File: config.mk
export PLATFORM = asap7
export DESIGN_NAME = pipe_stage_elastic
export DESIGN_NICKNAME = d
export VERILOG_FILES = /design/src/rtl/pipe_stage_elastic.sv
export SDC_FILE = /design/constraint.sdc
export NUM_CORES = 1
export LEC_CHECK = 0
export BUFFER_PORTS_ARGS = -buffer_cell BUFx3_ASAP7_75t_R
export CAP_MARGIN = 0
export CORE_UTILIZATION = 58
export CORNER = TC
export DETAILED_ROUTE_END_ITERATION = 8
export PLACE_DENSITY = 0.95
export SYNTH_ARGS = -nofsm -noshare
export SYNTH_HDL_FRONTEND = slang
export SYNTH_SLANG_ARGS = --single-unit
export TNS_END_PERCENT = 1
File: constraint.sdc
# times in ps, capacitances in fF
create_clock -name clk -period 380 [get_ports clk]
set_clock_uncertainty 20 [all_clocks]
set_input_delay 19 -clock clk [delete_from_list [all_inputs] [get_ports clk]]
set_output_delay 19 -clock clk [all_outputs]
set_load 2 [all_outputs]
File: src/rtl/pipe_stage_elastic.sv
// Elastic pipeline-stage register: a head entry plus a skid entry sustain one beat per
// cycle under back-pressure, and a flush turns every held entry into a zero-control bubble.
module pipe_stage_elastic #(
   parameter int CTRL_W     = 8,
   parameter int DATA_W     = 155,
   parameter bit CLEAR_DATA = 1'b1
) (
   input  logic              clk,
   input  logic              reset,
   input  logic              in_valid,
   output logic              in_ready,
   input  logic [CTRL_W-1:0] in_ctrl,
   input  logic [DATA_W-1:0] in_data,
   output logic              out_valid,
   input  logic              out_ready,
   output logic [CTRL_W-1:0] out_ctrl,
   output logic [DATA_W-1:0] out_data,
   input  logic              flush,
   output logic [1:0]        occupancy
);

   typedef enum logic [1:0] {
      EMPTY = 2'd0,
      ONE   = 2'd1,
      FULL  = 2'd2
   } occ_e;

   occ_e              occ_q, occ_d;
   logic              in_ready_q, in_ready_d;
   logic              h_valid_q, h_valid_d;
   logic [CTRL_W-1:0] h_ctrl_q, h_ctrl_d;
   logic [DATA_W-1:0] h_data_q, h_data_d;
   logic              s_valid_q, s_valid_d;
   logic [CTRL_W-1:0] s_ctrl_q, s_ctrl_d;
   logic [DATA_W-1:0] s_data_q, s_data_d;

   logic accept;
   logic drain;

   // in_ready is a flop, so accepting never waits on downstream's out_ready.
   assign accept = in_valid && in_ready_q;
   assign drain  = h_valid_q && out_ready;

   always_comb begin
      // NOTE: every _d starts from its _q; a path that forgets an assignment would infer a latch.
      occ_d      = occ_q;
      in_ready_d = in_ready_q;
      h_valid_d  = h_valid_q;
      h_ctrl_d   = h_ctrl_q;
      h_data_d   = h_data_q;
      s_valid_d  = s_valid_q;
      s_ctrl_d   = s_ctrl_q;
      s_data_d   = s_data_q;

      if (flush) begin
         // The incoming beat and the head are both killed; neither counts as transferred.
         occ_d     = EMPTY;
         h_valid_d = 1'b0;
         h_ctrl_d  = '0;
         s_valid_d = 1'b0;
         s_ctrl_d  = '0;
         if (CLEAR_DATA) begin
            h_data_d = '0;
            s_data_d = '0;
         end
      end else begin
         case (occ_q)
            EMPTY: begin
               if (accept) begin
                  h_valid_d = 1'b1;
                  h_ctrl_d  = in_ctrl;
                  h_data_d  = in_data;
                  occ_d     = ONE;
               end
            end
            ONE: begin
               if (accept && !drain) begin
                  s_valid_d = 1'b1;
                  s_ctrl_d  = in_ctrl;
                  s_data_d  = in_data;
                  occ_d     = FULL;
               end else if (accept && drain) begin
                  h_ctrl_d = in_ctrl;
                  h_data_d = in_data;
               end else if (drain) begin
                  h_valid_d = 1'b0;
                  h_ctrl_d  = '0;
                  occ_d     = EMPTY;
               end
            end
            FULL: begin
               if (drain) begin
                  h_ctrl_d  = s_ctrl_q;
                  h_data_d  = s_data_q;
                  s_valid_d = 1'b0;
                  s_ctrl_d  = '0;
                  if (CLEAR_DATA) begin
                     s_data_d = '0;
                  end
                  occ_d = ONE;
               end
            end
            default: begin
               occ_d = occ_q;
            end
         endcase
      end

      in_ready_d = (occ_d != FULL);
   end

   always_ff @(posedge clk) begin
      // NOTE: data entries are reset as well, because out_data must read zero out of reset.
      if (!reset) begin
         occ_q      <= EMPTY;
         in_ready_q <= 1'b0;
         h_valid_q  <= 1'b0;
         h_ctrl_q   <= '0;
         h_data_q   <= '0;
         s_valid_q  <= 1'b0;
         s_ctrl_q   <= '0;
         s_data_q   <= '0;
      end else begin
         // NOTE: non-blocking updates so every flop samples pre-edge values.
         occ_q      <= occ_d;
         in_ready_q <= in_ready_d;
         h_valid_q  <= h_valid_d;
         h_ctrl_q   <= h_ctrl_d;
         h_data_q   <= h_data_d;
         s_valid_q  <= s_valid_d;
         s_ctrl_q   <= s_ctrl_d;
         s_data_q   <= s_data_d;
      end
   end

   assign in_ready  = in_ready_q;
   assign out_valid = h_valid_q;
   assign out_ctrl  = h_ctrl_q & {CTRL_W{h_valid_q}};
   assign out_data  = h_data_q;
   assign occupancy = occ_q;

   // Structural invariants tying the occupancy count to the entry valid bits.
   a_skid_implies_head: assert property (@(posedge clk) disable iff (!reset)
      s_valid_q |-> h_valid_q);
   a_occ_matches_valid: assert property (@(posedge clk) disable iff (!reset)
      occupancy == ({1'b0, h_valid_q} + {1'b0, s_valid_q}));
   a_full_not_ready: assert property (@(posedge clk) disable iff (!reset)
      (occ_q == FULL) |-> !in_ready_q);

endmodule

==> results_dict.tcl, run 1 <==
set metrics [dict create \
    status "finished, violations left" \
    violations "max-slew violations, negative setup slack" \
    whs_path_depth 6 \
    p_clk_frac 0.349 \
    die_area_um2 563 \
    wirelength_um 9180 \
    period_share 1.14 \
    synth_cell_type_count 24 \
    core_um2 469 \
    fin_nets 3228 \
    hpwlAfterDp_um 4050 \
    drt-vias-per-instance 8.52 \
    p_leak_nw 378 \
    cp_max_fo 117 \
    wl_per_cell_um 2.84 \
    overflow 0 \
    drive_gt1_frac 0.615 \
    critical_path.startpoint "occupancy[0]" \
    via_count 27500 \
    htree_levels 1 \
    finalWeightedCongestion 0.558 \
    hold_end "s_ctrl_q[3]" \
    synth_area_um2 274 \
    grt_setup_unrepaired "true" \
    die_h_um 23.7 \
    swShare 0.261 \
    hold_path_class "input pin to register" \
    postRouteAntennaNets 0 \
    yosys_warnings 1 \
    max_cap_viol_count 0 \
    finalInstanceArea_um2 362 \
    r2r_cells 6 \
    r2r-start "occupancy[0]" \
    slew_headroom -0.248 \
    hp-start "in_ctrl[3]" \
    critPathLaunchType "register" \
    place.port_buffers 334 \
    peakVddDrop_v 0.00635 \
    combPwrFrac 0.185 \
    slowest_delay_ps 99 \
    fin_setup_tns_ps -4625 \
    syn_inst 2113 \
    antenna_cells 0 \
    worstSkewPairLatency_ps 92 \
    power.total_w 0.00228 \
    power.density_nw_per_um2 6310 \
    synth_fp_nets 2281 \
    r2r_setup_slack_ps -54 \
    avgSynthCellArea_um2 0.130 \
    finalWorstSetupSlack_ps -53.6 \
    fin_crit_ps 434 \
    grtUsageTotal 0.162 \
    crit_required_ps 443 \
    fill_cells 1467 \
    root_buffer "BUFx8" \
    seq_area_frac_synth 0.351 \
    setup_violations 171 \
    die_w_um 23.7 \
    grt_pass1_wl_um 12100 \
    syn_to_final_growth_pct 32.1 \
    cp_cell_sequence "INVx5 -> OR4x1 -> BUFx10 -> OA211x2 -> OA21x2 -> BUFx2" \
    r2r_end "s_data_q[106]" \
    first_global_vias 22600 \
    cts_tree "built" \
    clock_sinks 330 \
    cts_inserted_buffers 19 \
    clockBufferDepth 3 \
    timing.final.hold_violations 0 \
    drt-initial-drc-count 962 \
    endpoint_kind "register" \
    p_int_w 0.00169 \
    dpl_cell_area_um2 293 \
    grt_start_max_net_pins 166 \
    rows 80 \
    ys_ff_latch 330 \
    cp.arrival_ps 497 \
    crit_type "register to register" \
    p_switching_w 0.000597 \
    path_clk_slew_ps 17 \
    power_frac_seq 0.465 \
    initial_utilization 0.584 \
    drc_errors 0 \
    slowest_stage "OA211x2" \
    num_io_pins 335 \
    slew_violations 54 \
    worst_pin_slew_ps 399 \
    first_pass_iters 6 \
    max_freq_mhz 2310 \
]
==> Yosys cell counts <==
cell      instances  area share
AND2x2           12      0.0038
AND3x1          164       0.052
AND4x1          166       0.062
AO211x2         155        0.13
AO21x1          160       0.051
AO221x1           8      0.0043
AOI21x1           2     0.00085
AOI221x1         10      0.0074
BUFx12f           1     0.00096
BUFx2           219       0.058
BUFx3            36       0.011
BUFx4f            2     0.00085
BUFx6f           13      0.0069
DFFHQNx1        330        0.35
INVx1           330       0.053
INVx2             1     0.00021
INVx3             1     0.00027
INVx5             1     0.00037
NAND2x1           3     0.00096
NOR2x1            9      0.0029
OA211x2         319        0.14
OA21x2          167       0.062
OR3x1             2     0.00064
OR4x1             2     0.00074
==> cells by family (layout without fill, tap and decap cells) <==
group / Yosys count / in the layout / synth area share
buffers and inverters: 604 / 1563 / 0.132
AOI/OAI and AO/OA: 821 / 821 / 0.394
DFF: 330 / 330 / 0.351
and+or+nand+nor: 358 / 358 / 0.123
==> area by class of cell <==
| type | instances | area (um^2) | area share |
|---|---|---|---|
| clock buffers | 28 | 7.26 | 0.0201 |
| clock inverters | 5 | 0.714 | 0.00197 |
| inverters | 333 | 14.7 | 0.0406 |
| multi-input cells | 1179 | 142 | 0.391 |
| flip-flops and latches | 330 | 96.3 | 0.266 |
| well taps | 160 | 4.67 | 0.0129 |
| repair buffers | 1197 | 96.8 | 0.267 |
==> critical path, delay by kind of cell (launching register included) <==
kind            cells  cell delay [ps]
flops               1               80
buf+inv             3               73
simple gates        1               51
compound gates      2              126
==> placed cells by master (no fill, tap or decap), types with 2 or more instances in the layout <==
| cell | n |
|---|---|
| AO221x1 | 8 |
| OA211x2 | 319 |
| BUFx10 | 7 |
| BUFx3 | 340 |
| OR4x1 | 2 |
| AOI221x1 | 10 |
| INVx5 | 2 |
| OA21x2 | 167 |
| OR3x1 | 2 |
| DFFHQNx1 | 327 |
| BUFx24 | 8 |
| INVx3 | 2 |
| AO211x2 | 155 |
| AND3x1 | 164 |
| INVx1 | 330 |
| AO21x1 | 159 |
| BUFx2 | 830 |
| BUFx16f | 17 |
| BUFx8 | 3 |
| BUFx6f | 14 |
| AOI21x1 | 2 |
| BUFx4f | 5 |
| DFFHQNx3 | 2 |
| NOR2x1 | 9 |
| AND4x1 | 166 |
| NAND2x1 | 3 |
| AND2x2 | 12 |
==> worst max-delay path by stage <==
stage / end / slack, ps / depth (start not counted)
6_report: s_data_q[106] / -54 / 6
5_1_grt: s_data_q[106] / -54 / 6
4_1_cts: s_data_q[92] / 18 / 6
3_5_place_dp: s_data_q[87] / 43 / 5
3_3_place_gp: s_data_q[92] / 54 / 5
2_1_floorplan: out_data[87] / 91 / 6
==> power by group through the flow <==
stage               logic (W)  registers, W  clock network [W]
finish               0.000423       0.00106           0.000798
global route         0.000431       0.00106           0.000814
CTS                  0.000357       0.00107           0.000780
detailed placement   0.000310       0.00110                  0
global placement     0.000306       0.00110                  0
floorplan            0.000222       0.00110                  0
==> sequential cells by signal, summed over array words and instances, names as in the netlist <==
signal     count
out_valid      1
s_data_q     155
s_ctrl_q       8
occupancy      2
in_ready       1
out_data     155
h_ctrl_q       8
==> timing repair <==
item | 4_1_cts | 5_1_grt
endpoints found under the hold margin | 330 | 210
resized for setup | 0 | 6
setup buffers | 0 | 1
endpoints found under the setup margin | 0 | 124
hold buffers | 483 | 345
==> through the flow <==
step	setup WS, ps	utilization	hold slack, ps	cells
3_3_place_gp	53.6	0.624	21.0	2368
2_1_floorplan	91.2	-	2.09	2113
6_report	-53.6	0.772	4.41	3232
5_1_grt	-53.6	0.772	1.48	3232
3_5_place_dp	43.3	0.624	21.2	2368
4_1_cts	18.2	0.716	-54.9	2884
==> per-layer routing <==
metal	vias to the layer above	track usage	wire, um
M7	-	0.00129	10
M6	6	0	0
M5	8	0.0528	572
M4	601	0.0345	1330
M3	3356	0.348	4740
M2	14100	0.350	2520
M1	9472	-	-
Power figures use the tool's default switching activity.
==> run 2: changes to the inputs <==
--- a/config.mk
+++ b/config.mk
@@ -10,6 +10,7 @@
 export CORE_UTILIZATION = 58
 export CORNER = TC
 export DETAILED_ROUTE_END_ITERATION = 8
+export HOLD_SLACK_MARGIN = 5.0
 export PLACE_DENSITY = 0.95
 export SYNTH_ARGS = -nofsm -noshare
 export SYNTH_HDL_FRONTEND = slang
==> results_dict.tcl, run 2 (synthesized netlist as in run 1, its figures left out) <==
set metrics [dict create \
    setup_violations 156 \
    hold_path_class "input pin to register" \
    wl_m3_um 4750 \
    slew_violations 136 \
    die_h_um 23.7 \
    drt-initial-drc-count 989 \
    fin_nets 3239 \
    rows 80 \
    path_clk_slew_ps 19 \
    dpl_cell_area_um2 293 \
    critPathLaunchType "register" \
    power.density_nw_per_um2 6290 \
    whs_path_depth 6 \
    wirelength_um 9240 \
    drive_gt1_frac 0.617 \
    htree_levels 1 \
    final_common_cell "BUFx2" \
    initial_utilization 0.584 \
    grt_pass1_wl_um 12100 \
    clock_sinks 330 \
    peakVddDrop_v 0.00658 \
    fin_crit_ps 445 \
    status "finished, violations left" \
    slew_headroom -0.313 \
    die_area_um2 563 \
    grt_setup_unrepaired "true" \
    max_freq_mhz 2240 \
    cts_tree "built" \
    r2r_cells 6 \
    cts_inserted_buffers 19 \
    worst_pin_slew_ps 420 \
    core_um2 469 \
    p_leak_nw 379 \
    grt_start_max_net_pins 166 \
    period_share 1.17 \
    layout_common_cells "BUFx2, BUFx3, INVx1, DFFHQNx1, OA211x2" \
    postRouteAntennaNets 0 \
    finalWeightedCongestion 0.558 \
    via_count 27600 \
    cp_max_fo 117 \
    root_buffer "BUFx8" \
    violations "max-slew violations, negative setup slack" \
    dr_wl_m4_um 1360 \
    crit_type "register to register" \
    wl_per_cell_um 2.85 \
    finalWorstSetupSlack_ps -65.5 \
    worstSkewPairLatency_ps 92 \
    fill_cells 1477 \
    first_global_vias 22600 \
    syn_to_final_growth_pct 32.4 \
    clockBufferDepth 3 \
    crit_required_ps 442 \
    num_io_pins 335 \
    max_cap_viol_count 0 \
    drt-vias-per-instance 8.51 \
    antenna_cells 0 \
    finalInstanceArea_um2 363 \
    hpwlAfterDp_um 4050 \
    grtUsageTotal 0.162 \
    place.port_buffers 334 \
    first_pass_iters 6 \
    endpoint_kind "register" \
    timing.final.hold_violations 0 \
    overflow 0 \
    cp.arrival_ps 508 \
    drc_errors 0 \
    m2_length_um 2510 \
    die_w_um 23.7 \
    power.total_w 0.00228 \
]
## run 2: changes by cell type in the layout (fill, tap and decap cells not counted)
cell and delta:
BUFx2 +11
## run 2: through the flow
stage / setup WS (ps) / hold WS, ps / util / instances / setup TNS, ps
after floorplan: 91.2 / 2.09 / - / 2113 / 0
after global placement: 53.6 / 21.0 / 0.624 / 2368 / 0
after detailed placement: 43.3 / 21.2 / 0.624 / 2368 / 0
after CTS: 18.2 / -54.9 / 0.716 / 2884 / 0
after global routing: -38.4 / 5.33 / 0.774 / 3243 / -2471
final: -65.5 / 6.83 / 0.774 / 3243 / -5548
## run 2: layout make-up
class | instances | area [um^2] | area share
Clock inverter | 5 | 0.714 | 0.00197
Tap cell | 160 | 4.67 | 0.0129
Sequential cell | 330 | 96.3 | 0.265
Inverter | 333 | 14.7 | 0.0405
Timing Repair Buffer | 1208 | 97.6 | 0.269
Multi-Input combinational cell | 1179 | 142 | 0.390
Clock buffer | 28 | 7.26 | 0.0200
## run 2: timing repair
action                                  in CTS  in global routing
endpoints found under the setup margin       0                124
setup buffers                                0                  1
hold buffers                               483                356
gates resized for setup                      0                  6
endpoints found under the hold margin      330                210
## run 2: power breakdown
part	internal (W)	switching (W)
logic	0.000226	0.000198
registers	0.00105	0.00000806
clock network	0.000406	0.000391
total	0.00169	0.000597
## run 2: metal layers
| layer | global-route usage | up-vias | part of all wire |
|---|---|---|---|
| M1 | - | 9494 | - |
| M5 | 0.0528 | 13 | 0.065 |
| M2 | 0.350 | 14000 | 0.27 |
| M3 | 0.348 | 3410 | 0.51 |
| M6 | 0 | 10 | 0.00032 |
| M7 | 0.00129 | - | 0.0016 |
| M4 | 0.0345 | 611 | 0.15 |
## run 2: final timing paths
kind,from,endpoint,slack (ps)
worst max-delay path,occupancy[0],s_data_q[106],-65
worst min register to register,out_valid,out_valid,61
worst min-delay path,in_data[142],out_data[142],7
worst max register to register,occupancy[0],s_data_q[106],-65
## run 2: worst max-delay path: stages, from the launching register on
cell and delay (ps):
DFFHQNx3 80, INVx5 15, OR4x1 50, BUFx10 39, OA211x2 103, OA21x2 28
BUFx2 20
